`src/rtl/mxv_collect_if.sv`:
```
// Bus bundle between the MxV result collector, its four lane FIFOs and the downstream consumer.
// The master modport is the collector side; the slave modport is the FIFO/consumer side.
interface mxv_collect_if #(
   parameter int unsigned DATA_WIDTH = 16
);
   logic                  start;
   logic [7:0]            matrixSize;
   logic                  empty1;
   logic                  empty2;
   logic                  empty3;
   logic                  empty4;
   logic [DATA_WIDTH-1:0] data1;
   logic [DATA_WIDTH-1:0] data2;
   logic [DATA_WIDTH-1:0] data3;
   logic [DATA_WIDTH-1:0] data4;
   logic                  pop1;
   logic                  pop2;
   logic                  pop3;
   logic                  pop4;
   logic [DATA_WIDTH-1:0] out_data;
   logic [7:0]            out_index;
   logic                  out_valid;
   logic                  out_ready;
   logic                  busy;
   logic                  done;
   logic                  error;

   modport master (
      input  start, matrixSize,
      input  empty1, empty2, empty3, empty4,
      input  data1, data2, data3, data4,
      input  out_ready,
      output pop1, pop2, pop3, pop4,
      output out_data, out_index, out_valid,
      output busy, done, error
   );

   modport slave (
      output start, matrixSize,
      output empty1, empty2, empty3, empty4,
      output data1, data2, data3, data4,
      output out_ready,
      input  pop1, pop2, pop3, pop4,
      input  out_data, out_index, out_valid,
      input  busy, done, error
   );
endinterface

```
`src/rtl/mxv_result_collector.sv`:
```
// Drains the four MxV lane FIFOs in order 4,3,2,1,... and serialises the elements onto a valid/ready stream.
// Optional stall timeout with sticky error is built when MXV_COLLECT_TIMEOUT_EN is defined.
module mxv_result_collector #(
   parameter int unsigned DATA_WIDTH     = 16,
   parameter int unsigned MAX_SIZE       = 8,
   parameter int unsigned TIMEOUT_CYCLES = 16
) (
   input  logic          clk,
   input  logic          reset,
   mxv_collect_if.master bus
);

   if (MAX_SIZE == 0 || MAX_SIZE > 255 || TIMEOUT_CYCLES == 0) begin : g_param_check
      $error("mxv_result_collector: MAX_SIZE must be 1..255 and TIMEOUT_CYCLES must be nonzero");
   end

   typedef enum logic [2:0] {
      S_IDLE,
      S_POP,
      S_CAPTURE,
      S_PRESENT,
      S_DONE
   } state_t;

   state_t                r_state;
   state_t                w_next;
   logic [7:0]            r_size;
   logic [7:0]            r_idx;
   logic [DATA_WIDTH-1:0] r_out_data;
   logic [7:0]            r_out_index;
   logic                  r_out_valid;
   logic                  r_busy;
   logic                  r_done;
   logic [3:0]            w_pop;
   logic                  w_lane_empty;
   logic [DATA_WIDTH-1:0] w_lane_data;
   logic [7:0]            w_size_clamped;
   logic                  w_timeout;
   logic                  w_accept;
   logic                  w_last;

   assign w_size_clamped = (bus.matrixSize > 8'(MAX_SIZE)) ? 8'(MAX_SIZE) : bus.matrixSize;
   assign w_accept       = r_out_valid && bus.out_ready;
   assign w_last         = (r_idx == r_size - 8'd1);

   // Lane select: idx mod 4 of 0,1,2,3 maps to lanes 4,3,2,1
   always_comb begin
      w_lane_empty = bus.empty4;
      w_lane_data  = bus.data4;
      case (r_idx[1:0])
         2'd0: begin w_lane_empty = bus.empty4; w_lane_data = bus.data4; end
         2'd1: begin w_lane_empty = bus.empty3; w_lane_data = bus.data3; end
         2'd2: begin w_lane_empty = bus.empty2; w_lane_data = bus.data2; end
         default: begin w_lane_empty = bus.empty1; w_lane_data = bus.data1; end
      endcase
   end

   always_ff @(posedge clk) begin
      if (!reset) r_state <= S_IDLE;
      else        r_state <= w_next;
   end

   // Next state and the pop strobe, which must fire in the same cycle the empty flag is seen low
   always_comb begin
      w_next = r_state;
      w_pop  = 4'b0000;
      case (r_state)
         S_IDLE: begin
            if (bus.start) w_next = (w_size_clamped == 8'd0) ? S_DONE : S_POP;
         end
         S_POP: begin
            if (!w_lane_empty) begin
               w_pop  = 4'(4'b1000 >> r_idx[1:0]);
               w_next = S_CAPTURE;
            end else if (w_timeout) begin
               w_next = S_DONE;
            end
         end
         S_CAPTURE: w_next = S_PRESENT;
         S_PRESENT: begin
            if (w_accept) w_next = w_last ? S_DONE : S_POP;
         end
         S_DONE:  w_next = S_IDLE;
         default: w_next = S_IDLE;
      endcase
   end

   always_ff @(posedge clk) begin
      if (!reset) begin
         r_size      <= 8'd0;
         r_idx       <= 8'd0;
         r_out_data  <= '0;
         r_out_index <= 8'd0;
         r_out_valid <= 1'b0;
         r_busy      <= 1'b0;
         r_done      <= 1'b0;
      end else begin
         r_done <= (r_state == S_DONE);
         case (r_state)
            S_IDLE: begin
               if (bus.start) begin
                  r_size <= w_size_clamped;
                  r_idx  <= 8'd0;
                  r_busy <= 1'b1;
               end
            end
            S_CAPTURE: begin
               r_out_data  <= w_lane_data;
               r_out_index <= r_idx;
               r_out_valid <= 1'b1;
            end
            S_PRESENT: begin
               if (w_accept) begin
                  r_out_valid <= 1'b0;
                  if (!w_last) r_idx <= r_idx + 8'd1;
               end
            end
            S_DONE:  r_busy <= 1'b0;
            default: ;
         endcase
      end
   end

`ifdef MXV_COLLECT_TIMEOUT_EN
   localparam int unsigned STALL_W = $clog2(TIMEOUT_CYCLES + 1);

   logic [STALL_W-1:0] r_stall;
   logic               r_error;

   // Fires on the TIMEOUT_CYCLES-th consecutive stalled POP cycle
   assign w_timeout = (r_state == S_POP) && w_lane_empty &&
                      (r_stall == STALL_W'(TIMEOUT_CYCLES - 1));

   always_ff @(posedge clk) begin
      if (!reset) begin
         r_stall <= '0;
         r_error <= 1'b0;
      end else begin
         if ((r_state == S_POP) && w_lane_empty) r_stall <= r_stall + 1'b1;
         else                                    r_stall <= '0;
         if (w_timeout) r_error <= 1'b1;
      end
   end

   assign bus.error = r_error;
`else
   assign w_timeout = 1'b0;
   assign bus.error = 1'b0;
`endif

   assign bus.pop1      = w_pop[0];
   assign bus.pop2      = w_pop[1];
   assign bus.pop3      = w_pop[2];
   assign bus.pop4      = w_pop[3];
   assign bus.out_data  = r_out_data;
   assign bus.out_index = r_out_index;
   assign bus.out_valid = r_out_valid;
   assign bus.busy      = r_busy;
   assign bus.done      = r_done;

endmodule

```
`src/flat_wrapper.sv`:
```
// flat-port wrapper written by rule: the top's interface ports become plain ports
module mxv_result_collector_flat 
#(
   parameter int unsigned DATA_WIDTH     = 16,
   parameter int unsigned MAX_SIZE       = 8,
   parameter int unsigned TIMEOUT_CYCLES = 16
)
  (clk, reset, bus_start, bus_matrixSize, bus_empty1, bus_empty2, bus_empty3, bus_empty4, bus_data1, bus_data2, bus_data3, bus_data4, bus_out_ready, bus_pop1, bus_pop2, bus_pop3, bus_pop4, bus_out_data, bus_out_index, bus_out_valid, bus_busy, bus_done, bus_error);
  mxv_collect_if #(.DATA_WIDTH(DATA_WIDTH)) bus_i ();
  input  logic clk;
  input  logic reset;
  input wire logic [$bits(bus_i.start)-1:0] bus_start;
  input wire logic [$bits(bus_i.matrixSize)-1:0] bus_matrixSize;
  input wire logic [$bits(bus_i.empty1)-1:0] bus_empty1;
  input wire logic [$bits(bus_i.empty2)-1:0] bus_empty2;
  input wire logic [$bits(bus_i.empty3)-1:0] bus_empty3;
  input wire logic [$bits(bus_i.empty4)-1:0] bus_empty4;
  input wire logic [$bits(bus_i.data1)-1:0] bus_data1;
  input wire logic [$bits(bus_i.data2)-1:0] bus_data2;
  input wire logic [$bits(bus_i.data3)-1:0] bus_data3;
  input wire logic [$bits(bus_i.data4)-1:0] bus_data4;
  input wire logic [$bits(bus_i.out_ready)-1:0] bus_out_ready;
  output wire logic [$bits(bus_i.pop1)-1:0] bus_pop1;
  output wire logic [$bits(bus_i.pop2)-1:0] bus_pop2;
  output wire logic [$bits(bus_i.pop3)-1:0] bus_pop3;
  output wire logic [$bits(bus_i.pop4)-1:0] bus_pop4;
  output wire logic [$bits(bus_i.out_data)-1:0] bus_out_data;
  output wire logic [$bits(bus_i.out_index)-1:0] bus_out_index;
  output wire logic [$bits(bus_i.out_valid)-1:0] bus_out_valid;
  output wire logic [$bits(bus_i.busy)-1:0] bus_busy;
  output wire logic [$bits(bus_i.done)-1:0] bus_done;
  output wire logic [$bits(bus_i.error)-1:0] bus_error;
  assign bus_i.start = bus_start;
  assign bus_i.matrixSize = bus_matrixSize;
  assign bus_i.empty1 = bus_empty1;
  assign bus_i.empty2 = bus_empty2;
  assign bus_i.empty3 = bus_empty3;
  assign bus_i.empty4 = bus_empty4;
  assign bus_i.data1 = bus_data1;
  assign bus_i.data2 = bus_data2;
  assign bus_i.data3 = bus_data3;
  assign bus_i.data4 = bus_data4;
  assign bus_i.out_ready = bus_out_ready;
  assign bus_pop1 = bus_i.pop1;
  assign bus_pop2 = bus_i.pop2;
  assign bus_pop3 = bus_i.pop3;
  assign bus_pop4 = bus_i.pop4;
  assign bus_out_data = bus_i.out_data;
  assign bus_out_index = bus_i.out_index;
  assign bus_out_valid = bus_i.out_valid;
  assign bus_busy = bus_i.busy;
  assign bus_done = bus_i.done;
  assign bus_error = bus_i.error;
  mxv_result_collector #(.DATA_WIDTH(DATA_WIDTH), .MAX_SIZE(MAX_SIZE), .TIMEOUT_CYCLES(TIMEOUT_CYCLES)) u_core (.clk(clk), .reset(reset), .bus(bus_i));
endmodule
```
`config.mk`:
```
export PLATFORM = asap7
export DESIGN_NAME = mxv_result_collector_flat
export DESIGN_NICKNAME = d
export VERILOG_FILES = /design/src/rtl/mxv_collect_if.sv /design/src/rtl/mxv_result_collector.sv /design/src/flat_wrapper.sv
export SDC_FILE = /design/constraint.sdc
export NUM_CORES = 1
export LEC_CHECK = 0
export BUFFER_PORTS_ARGS = -buffer_cell BUFx3_ASAP7_75t_R
export CAP_MARGIN = 30
export CELL_PAD_IN_SITES_DETAIL_PLACEMENT = 1
export CELL_PAD_IN_SITES_GLOBAL_PLACEMENT = 1
export CORE_MARGIN = 1.5
export CORE_UTILIZATION = 34
export CORNER = TC
export CTS_CLUSTER_DIAMETER = 25
export DETAILED_ROUTE_END_ITERATION = 10
export PLACE_DENSITY_LB_ADDON = 0.1
export SLEW_MARGIN = 20
export SYNTH_ARGS = -nofsm -noshare
export SYNTH_HDL_FRONTEND = slang
export SYNTH_SLANG_ARGS = --single-unit
export TNS_END_PERCENT = 5
```
`constraint.sdc`:
```
# times in ps, capacitances in fF
create_clock -name clk -period 330 [get_ports clk]
set_clock_uncertainty 15 [all_clocks]
set_input_delay 66 -clock clk [delete_from_list [all_inputs] [get_ports clk]]
set_output_delay 66 -clock clk [all_outputs]
set_load 2 [all_outputs]
```
==> results of run 1 <==
-- worst paths after layout --
| kind | from | to | slack, ps | cells past startpoint |
|---|---|---|---|---|
| max | u_core.r_idx[1]$_SDFFE_PN0P_ | bus_pop3 | -21 | 6 |
| min | bus_matrixSize[2] | u_core.r_size[2]$_SDFFE_PN0P_ | 27 | 3 |
| max reg2reg | u_core.r_idx[6]$_SDFFE_PN0P_ | u_core.r_idx[1]$_SDFFE_PN0P_ | -1 | 7 |
| min reg2reg | u_core.bus.out_valid$_SDFFE_PN0P_ | u_core.bus.out_valid$_SDFFE_PN0P_ | 60 | 2 |
-- metal layers --
| layer | part of all wire | global-route usage |
|---|---|---|
| M7 | 0 | 0 |
| M6 | 0 | 0 |
| M5 | 0.068 | 0.03251 |
| M4 | 0.075 | 0.02425 |
| M3 | 0.41 | 0.1153 |
| M2 | 0.45 | 0.1549 |
-- critical path: stages (launching register included) --
cell,delay [ps]
DFFHQNx1,63
BUFx6f,25
NAND2x1,8
OA211x2,37
OA21x2,34
AND2x2,25
BUFx3,19
-- metrics by stage --
| step | cells | TNS [ps] | total power (W) | worst slack, ps | hold WS [ps] |
|---|---|---|---|---|---|
| floorplan | 374 | 0 | 0.0002436 | 3.913 | 52.16 |
| detailed placement | 562 | -1.715 | 0.0002839 | -1.715 | 59.38 |
| CTS | 576 | -80.91 | 0.0003787 | -20.63 | 26.47 |
| global placement | 562 | 0 | 0.0002833 | 0.2068 | 57.67 |
| finish | 576 | -77.31 | 0.0003749 | -21.09 | 27.39 |
| global route | 576 | -117.8 | 0.0003889 | -29.48 | 25.27 |
-- sequential cells by signal, summed over array words and instances, names as in the netlist --
signal,count
u_core.bus.busy,1
u_core.bus.done,1
u_core.bus.out_data,16
u_core.bus.out_index,8
u_core.bus.out_valid,1
u_core.r_idx,8
u_core.r_size,4
u_core.r_state,3
-- layout make-up --
type,count,area (um2),share of cell area
well taps,80,2.333,0.04221
clock buffers,8,0.9040,0.01635
repair buffers,139,12.45,0.2253
tie cells,1,0.04374,0.0007913
multi-input cells,255,25.05,0.4532
inverters,51,2.231,0.04036
flip-flops and latches,42,12.26,0.2218
-- what timing repair did --
item / in CTS / in global routing
gates resized for setup: 1 / 1
endpoints found under the setup margin: 5 / 12
pin swaps: 3 / 4
setup buffers: 6 / 0
-- synthesized netlist by cell type (2+ instances only) --
master	count	area, um2
INVx1	51	2.231
AO21x1	43	3.762
AND2x2	42	3.674
DFFHQNx1	42	12.25
OA211x2	34	3.966
NAND2x1	32	2.799
BUFx2	24	1.750
OA21x2	23	2.347
OR2x2	19	1.662
AND3x1	16	1.400
AOI21x1	7	0.8165
NOR2x1	7	0.6124
OR3x1	6	0.5249
XNOR2x2	4	0.6415
NAND3x1	3	0.4811
OAI21x1	3	0.3499
OR4x1	3	0.3062
OR5x1	3	0.3499
AND4x1	2	0.2041
AO32x1	2	0.2333
OR5x2	2	0.2624
-- cell families after synthesis --
| logic type | share of synthesized area |
|---|---|
| simple gates | 0.2989 |
| compound gates | 0.2897 |
| buf+inv | 0.09951 |
| flops | 0.2954 |
| xor+xnor | 0.01547 |
| other cells | 0.001055 |
-- power groups by stage --
stage                     Sequential (W)  Combinational (W)  Clock [W]
after floorplan                 0.000174          0.0000693          0
after global placement          0.000175           0.000109          0
after detailed placement        0.000175           0.000109          0
after CTS                       0.000168           0.000110   0.000100
after global routing            0.000168           0.000115   0.000105
final                           0.000168           0.000109  0.0000978
==> metrics.md, run 1 <==
| Metric | Value |
|---|---|
| Fin. Hold Viols | `0` |
| Comb power frac | `0.291` |
| Post-synthesis sequential area ratio | `0.2954` |
| Layout cell share with drive strength beyond 1 | `0.5504` |
| Worst vdd rail ir drop | `0.002775 V` |
| Vias after detailed routing | `3,556` |
| Die width | `14.04 um` |
| Async SR Flop Fraction | `0` |
| Cell area after synthesis | `~41 um2` |
| Distinct cell type count after synthesis | `27` |
| IO Pins | `around 110` |
| Worst-path fanout max | `6` |
| Leak Pwr | `about 58 nW` |
| Period utilisation layout | `1.064` |
| Synthesized flop and latch total | `42` |
| H-Tree Depth | `2` |
| RePlAce Congestion | `0.5449` |
| WL M2 | `slightly below 500 um` |
| CP required | `249 ps` |
| Row cnt | `40` |
| Largest net degree at the start of global routing | `50` |
| Drt drc | `0` |
| Antenna viol nets, final | `0` |
| Crit path launch type | `flop` |
| Syn avg cell area | `0.1109 um2` |
| Setup WS post-layout | `-21.09 ps` |
| Starting density of the core | `0.3485` |
| Initial DRC Count | `57` |
| Largest buffer count on any clock path | `2` |
| Placed cell area | `53.77 um2` |
| Vias in the first global route | `3,541` |
| Reg power frac | `0.448` |
| WL per Instance | `1.866 um` |
| Hold Buf Count CTS | `0` |
| M3 wire len | `about 440 um` |
| Final HPWL DP | `851 um` |
| Die Span Y | `14.04 um` |
| # diodes | `0` |
| M4 Routed Length | `81 um` |
| Layout fillers | `around 850` |
| Drt total wl | `between 1000 and 1500 um` |
| Syn Nets | `454` |
| Max Cap Viol | `0` |
| Clock transition at path regs | `~25 ps` |
| Cts bufs inserted | `5` |
| Total grt overflow | `0` |
| Design area | `55.27 um2` |
| Finished Core Util | `0.4646` |
| Outcome | `finished, violations left` |
| Clock latency on the worst-skew pair | `~57 ps` |
| Cell-internal power | `0.0002770 W` |
| Port buffer count | `110` |
| Nets | `575` |
| Final Max Slew Viols | `0` |
| Most frequent cells in the layout | `135 x BUFx3, 51 x INVx1, 43 x AO21x1, 42 x AND2x2, 41 x DFFHQNx1` |
| Max Clk Rate | `approximately 2800 MHz` |
| Via density | `6.174` |
| Pwr/cell area | `just under 7000 mW/mm2` |
| CP Capture Type | `output pin` |
| Commonest non-fill, non-tap cell in the layout | `BUFx3` |
| GRT Overall Usage | `0.06624` |
| Failing checks | `setup timing` |
| RSZ-0062 raised after global routing | `true` |
| Drt first pass iters | `2` |
| Switching Share | `0.2609` |
| Top_reg_cell synth | `DFFHQNx1` |
| TritonCTS Sinks | `42` |
| Die area | `197.2 um2` |
| Core footprint | `119.0 um2` |
| Clk Tree Root Cell | `BUFx4` |
| Yosys warnings | `1` |
| CTS tree | `done` |
| Area growth syn-to-layout | `33.30%` |
| First-pass GRT wire length | `~1700 um` |
| # setup viols final | `5` |
| Clk pwr share | `0.261` |
| Worst EP arrival | `270 ps` |
| Min Tclk post-route | `351.1 ps` |
| Crit Path Category | `flop to output pin` |
| Post-Syn Instances | `374` |
| Slew HR | `0.6529` |
| NetSw | `0.00009783 W` |
| HP Class | `input port to flop` |
| Worst slew pin tran | `roughly 110 ps` |
(Power assumes the default switching activity.)
==> run 2: changes to the inputs <==
Settings changed: TNS_END_PERCENT 5 to default.
==> run 2 against run 1 <==
  * Critical path depth up 1
  * Non-clock buffer count up 6
  * Cell count up 1.0%
  * The run still ends with setup timing unresolved
  * Worst hold slack worse by 0.11 ps
  * Utilization up 0.49 points
  * Routed wire length up 0.84%
  * Cell area up 1.1%
  * Via count up 1.5%
  * Power up 0.17%
  * Largest power group unchanged
  * Die area unchanged
==> metrics.md, run 2 (synthesis results as in run 1) <==
| Metric | Value |
|---|---|
| Outcome | `finished, violations left` |
| Failing checks | `setup timing` |
| Crit path launch type | `flop` |
| Leak Pwr | `59.10 nW (+2.3%)` |
| # diodes | `0 (unchanged)` |
| Vias after detailed routing | `3,610 (+1.5%)` |
| Die area | `197.2 um2 (unchanged)` |
| Largest net degree at the start of global routing | `50 (unchanged)` |
| Slew HR | `0.6508 (-0.002071)` |
| CP Cell Sequence | `BUFx6f -> NAND2x1 -> OA211x2 -> OA21x2 -> NAND2x1 -> INVx1 -> BUFx3` |
| CP Capture Type | `output pin` |
| Initial DRC Count | `76 (+33%)` |
| Largest register FFs | `16 (unchanged)` |
| Min Tclk post-route | `349.1 ps (-1.978 ps)` |
| WP buf/inv | `3 (+1)` |
| HP Class | `input port to flop` |
| Cts bufs inserted | `5 (unchanged)` |
| Worst vdd rail ir drop | `0.002782 V (+0.28%)` |
| Final setup TNS | `-70.12 ps (+7.191 ps)` |
| CP required | `249 ps (about the same)` |
| Drt total wl | `1084 um (+0.84%)` |
| # setup viols final | `4 (-1)` |
| Nets | `581 (+1.0%)` |
| Drt first pass iters | `2 (unchanged)` |
| RSZ-0062 raised after global routing | `true` |
| Register area | `12.26 um2 (unchanged)` |
| Largest buffer count on any clock path | `2 (unchanged)` |
| WL M2 | `479 um (-0.62%)` |
| Antenna viol nets, final | `0 (unchanged)` |
| Final HPWL DP | `851 um (unchanged)` |
| Most frequent cells in the layout | `140 x BUFx3, 51 x INVx1, 43 x AO21x1, 42 x AND2x2, 41 x DFFHQNx1` |
| Drt drc | `0 (unchanged)` |
| Worst EP arrival | `268 ps (-2 ps)` |
| Area growth syn-to-layout | `34.70%` |
| IO Pins | `112 (unchanged)` |
| CTS tree | `done` |
| First-pass GRT wire length | `1718 um (+0.41%)` |
| GRT Overall Usage | `0.06645 (+0.0002107)` |
| M4 Routed Length | `84 um (+3.7%)` |
| Power, Total | `0.0003756 W (+0.17%)` |
| Fin. Hold Viols | `0 (unchanged)` |
| Total grt overflow | `0 (unchanged)` |
| Crit Path Category | `flop to output pin` |
| Layout cell share with drive strength beyond 1 | `0.5558 (+0.005374)` |
| Layout fillers | `858 (+0.70%)` |
| H-Tree Depth | `2 (unchanged)` |
| Die Span Y | `14.04 um (unchanged)` |
| Max Cap Viol | `0 (unchanged)` |
| RePlAce Congestion | `0.5449 (unchanged)` |
| Critical Path Slowest Stage Cell | `DFFHQNx1` |
| Most frequent CP cell | `NAND2x1` |
| Multi-input gate area | `25.05 um2 (unchanged)` |
| Clock transition at path regs | `25 ps (about the same)` |
| Max Clk Rate | `2864 MHz (+0.57%)` |
| Period utilisation layout | `1.058 (-0.005994)` |
| Worst-path fanout max | `6 (unchanged)` |
| Port buffer count | `110 (unchanged)` |
| Max incr delay on CP | `63 ps (about the same)` |
| WL per Instance | `1.863 um (-0.20%)` |
| Clk Tree Root Cell | `BUFx4` |
| Vias in the first global route | `3,559 (+0.51%)` |
| Via density | `6.203 (+0.47%)` |
| Commonest non-fill, non-tap cell in the layout | `BUFx3` |
| Final Max Slew Viols | `0 (unchanged)` |
| Row cnt | `40 (unchanged)` |
| Setup WS post-layout | `-19.11 ps (+1.978 ps)` |
| Core footprint | `119.0 um2 (unchanged)` |
| TritonCTS Sinks | `42 (unchanged)` |
| Worst slew pin tran | `111.7 ps (+0.6626 ps)` |
| CP delay by family, top | `compound AO/OA/AOI/OAI gates` |
| Clock latency on the worst-skew pair | `58 ps (about the same)` |
| Starting density of the core | `0.3485 (unchanged)` |
| Pwr/cell area | `6724 mW/mm2 (-0.88%)` |
| Die width | `14.04 um (unchanged)` |
| M3 wire len | `446 um (+1.8%)` |
run 2: metrics by stage:
step	area [um2]	cells	utilization	hold WS [ps]	setup slack, ps
after global placement	53.77	562	0.4520	57.67	0.2068
after floorplan	41.47	374	-	52.16	3.913
after CTS	55.54	579	0.4668	26.47	-19.20
after global routing	55.86	582	0.4695	25.27	-28.18
final	55.86	582	0.4695	27.28	-19.11
after detailed placement	53.77	562	0.4520	59.38	-1.715
run 2: layout make-up:
class,count,share of cell area
timing repair buffer,145,0.2334
inverter,51,0.03994
sequential,42,0.2195
multi-input combinational,255,0.4484
tap,80,0.04176
tie,1,0.0007831
clock buffer,8,0.01618
run 2: power by group:
group / switching [W] / total, W / internal [W]
clock: 0.0000496 / 0.0000982 / 0.0000486
combinational: 0.0000432 / 0.000109 / 0.0000663
sequential: 0.00000551 / 0.000168 / 0.000162
total: 0.0000982 / 0.000376 / 0.000277
run 2: final timing paths:
| check | startpoint | end | slack, ps | cells past startpoint |
|---|---|---|---|---|
| max reg2reg | u_core.r_idx[4]$_SDFFE_PN0P_ | u_core.r_idx[1]$_SDFFE_PN0P_ | 4 | 7 |
| min reg2reg | u_core.bus.out_valid$_SDFFE_PN0P_ | u_core.bus.out_valid$_SDFFE_PN0P_ | 60 | 2 |
| min | bus_matrixSize[2] | u_core.r_size[2]$_SDFFE_PN0P_ | 27 | 3 |
| max | u_core.r_idx[1]$_SDFFE_PN0P_ | bus_pop1 | -19 | 7 |
run 2: worst register-to-register path, stage by stage (launching register included):
cell and delay [ps]:
DFFHQNx1 57, OR3x1 40, OR5x1 49, AO221x1 35
BUFx3 22, OR5x1 46, OA211x2 37, AOI21x1 13
run 2: routing by layer:
layer,part of all wire,global-route usage,up-vias
M6,0,0,0
M7,0,0,-
M3,0.41,0.1157,179
M4,0.077,0.02425,62
M2,0.44,0.1554,1862
M5,0.068,0.03251,0
M1,-,-,1507
run 2: repair_timing:
item	CTS	global route
gates cloned	0	0
setup buffers	9	3
gates resized for setup	2	1
setup endpoints to repair	5	5
pin swaps	3	2
hold buffers	0	0
==> run 3: changes to the inputs <==
Settings changed: CAP_MARGIN 30 to 20, RECOVER_POWER from default to 50.
==> run 3 against run 2 <==
  * The run still ends with setup timing unresolved
  * Worst setup slack about the same
  * Sequential power is essentially flat
  * Flip-flop and latch count unchanged
  * Cell area is 0.70% lower
  * Die area stayed put
  * Non-clock buffer count stayed put
  * First-iteration DRC count is the same
  * Sequential share of layout area grew 0.16 points
  * Global-route usage is the same
  * Largest power group unchanged
==> metrics.md, run 3 (synthesis results as in run 1) <==
| Metric | Value |
|---|---|
| WL M2 | `481 um (+0.42%)` |
| GRT Overall Usage | `0.06645 (unchanged)` |
| Power, Total | `0.0003730 W (-0.70%)` |
| Critical Path Slowest Stage Cell | `DFFHQNx1` |
| Slew HR | `0.6508 (about the same)` |
| Vias after detailed routing | `3,609 (-0.028%)` |
| CP required | `249 ps (about the same)` |
| Layout fillers | `872 (+1.6%)` |
| Period utilisation layout | `1.058 (about the same)` |
| HP Class | `input port to flop` |
| WP buf/inv | `3 (unchanged)` |
| Leak Pwr | `57.51 nW (-2.7%)` |
| Final Max Slew Viols | `0 (unchanged)` |
| Outcome | `finished, violations left` |
| Drt drc | `0 (unchanged)` |
| Most frequent CP cell | `NAND2x1` |
| Commonest non-fill, non-tap cell in the layout | `BUFx3` |
| Nets | `581 (unchanged)` |
| Worst vdd rail ir drop | `0.002761 V (-0.76%)` |
| Setup WS post-layout | `-19.11 ps (+0.002200 ps)` |
| Antenna viol nets, final | `0 (unchanged)` |
| Largest register FFs | `16 (unchanged)` |
| Worst slew pin tran | `111.7 ps (+0.01036 ps)` |
| # setup viols final | `4 (unchanged)` |
| Layout cell share with drive strength beyond 1 | `0.5558 (unchanged)` |
| Most frequent cells in the layout | `113 x BUFx3, 51 x INVx1, 43 x AO21x1, 42 x AND2x2, 41 x DFFHQNx1` |
| Worst-path fanout max | `6 (unchanged)` |
| RR Startpoint | `u_core.r_idx[4]$_SDFFE_PN0P_` |
| TritonCTS Sinks | `42 (unchanged)` |
| Crit path launch type | `flop` |
| Clk Tree Root Cell | `BUFx4` |
| Vias in the first global route | `3,559 (unchanged)` |
| Total grt overflow | `0 (unchanged)` |
| Failing checks | `setup timing` |
| CP Capture Type | `output pin` |
| Row cnt | `40 (unchanged)` |
| Area growth syn-to-layout | `33.75%` |
| Final HPWL DP | `851 um (unchanged)` |
| Max Clk Rate | `2864 MHz (about the same)` |
| IO Pins | `112 (unchanged)` |
| Hold Buf Count CTS | `0 (unchanged)` |
| Starting density of the core | `0.3485 (unchanged)` |
| RSZ-0062 raised after global routing | `true` |
| M3 wire len | `445 um (-0.22%)` |
| Worst EP arrival | `268 ps (about the same)` |
| Max incr delay on CP | `63 ps (about the same)` |
| M4 Routed Length | `83 um (-1.2%)` |
| Clock transition at path regs | `25 ps (about the same)` |
| Core footprint | `119.0 um2 (unchanged)` |
| # diodes | `0 (unchanged)` |
| Min-delay src | `bus_matrixSize[2]` |
| Die width | `14.04 um (unchanged)` |
| Pwr/cell area | `6724 mW/mm2 (about the same)` |
| H-Tree Depth | `2 (unchanged)` |
| Via density | `6.201 (about the same)` |
| CP Cell Sequence | `BUFx6f -> NAND2x1 -> OA211x2 -> OA21x2 -> NAND2x1 -> INVx1 -> BUFx3` |
| CTS tree | `done` |
| Die Span Y | `14.04 um (unchanged)` |
| CP delay by family, top | `compound AO/OA/AOI/OAI gates` |
| Max Cap Viol | `0 (unchanged)` |
| Initial DRC Count | `76 (unchanged)` |
| Clock latency on the worst-skew pair | `58 ps (about the same)` |
| Fin. Hold Viols | `0 (unchanged)` |
| Drt total wl | `1085 um (about the same)` |
| Cts bufs inserted | `5 (unchanged)` |
| RePlAce Congestion | `0.5449 (unchanged)` |
| Highest routed layer | `M5` |
| Place WS | `-1.715 ps (unchanged)` |
| Die area | `197.2 um2 (unchanged)` |
| Crit Path Category | `flop to output pin` |
| Largest buffer count on any clock path | `2 (unchanged)` |
| First-pass GRT wire length | `1718 um (unchanged)` |
| Largest net degree at the start of global routing | `50 (unchanged)` |
| Min Tclk post-route | `349.1 ps (-0.002200 ps)` |
| WL per Instance | `1.864 um (about the same)` |
| Port buffer count | `110 (unchanged)` |
| Crit path launch | `u_core.r_idx[1]$_SDFFE_PN0P_` |
| Drt first pass iters | `2 (unchanged)` |
run 3: per-layer routing:
metal / global-route usage / vias up
M1: - / 1507
M7: 0 / -
M5: 0.03251 / 0
M3: 0.1157 / 179
M6: 0 / 0
M2: 0.1554 / 1861
M4: 0.02425 / 62
run 3: layout make-up:
class | instances | area, um2 | area share
clock buffers | 8 | 0.9040 | 0.01630
inverters | 51 | 2.231 | 0.04022
multi-input cells | 255 | 25.05 | 0.4516
flip-flops and latches | 42 | 12.26 | 0.2211
well taps | 80 | 2.333 | 0.04206
tie cells | 1 | 0.04374 | 0.0007886
repair buffers | 145 | 12.64 | 0.2279
run 3: power breakdown:
part / total, W / internal, W / switching [W]
clock: 0.0000982 / 0.0000486 / 0.0000496
combinational: 0.000107 / 0.0000639 / 0.0000429
sequential: 0.000168 / 0.000162 / 0.00000550
run 3: worst min-delay path, cell delays in order:
cell and delay (ps):
BUFx3 14, AO21x1 19, AND2x2 18
run 3: final timing paths:
path / depth (start not counted) / slack (ps) / end
min: 3 / 27 / u_core.r_size[2]$_SDFFE_PN0P_
max: 7 / -19 / bus_pop1
max reg2reg: 7 / 4 / u_core.r_idx[1]$_SDFFE_PN0P_
min reg2reg: 2 / 60 / u_core.bus.out_valid$_SDFFE_PN0P_
run 3: what timing repair did:
action	4_1_cts	5_1_grt
resized for setup	2	1
setup buffers	9	3
endpoints found under the setup margin	5	5
pin swaps	3	2
endpoints found under the hold margin	0	0
run 3: stage by stage:
step | cells | utilization | area [um2] | hold slack [ps] | TNS [ps]
final | 582 | 0.4662 | 55.46 | 27.28 | -70.10
after global routing | 582 | 0.4662 | 55.46 | 25.27 | -107.8
after floorplan | 374 | - | 41.47 | 52.16 | 0
after CTS | 579 | 0.4668 | 55.54 | 26.47 | -68.51
after global placement | 562 | 0.4520 | 53.77 | 57.67 | 0
after detailed placement | 562 | 0.4520 | 53.77 | 59.38 | -1.715
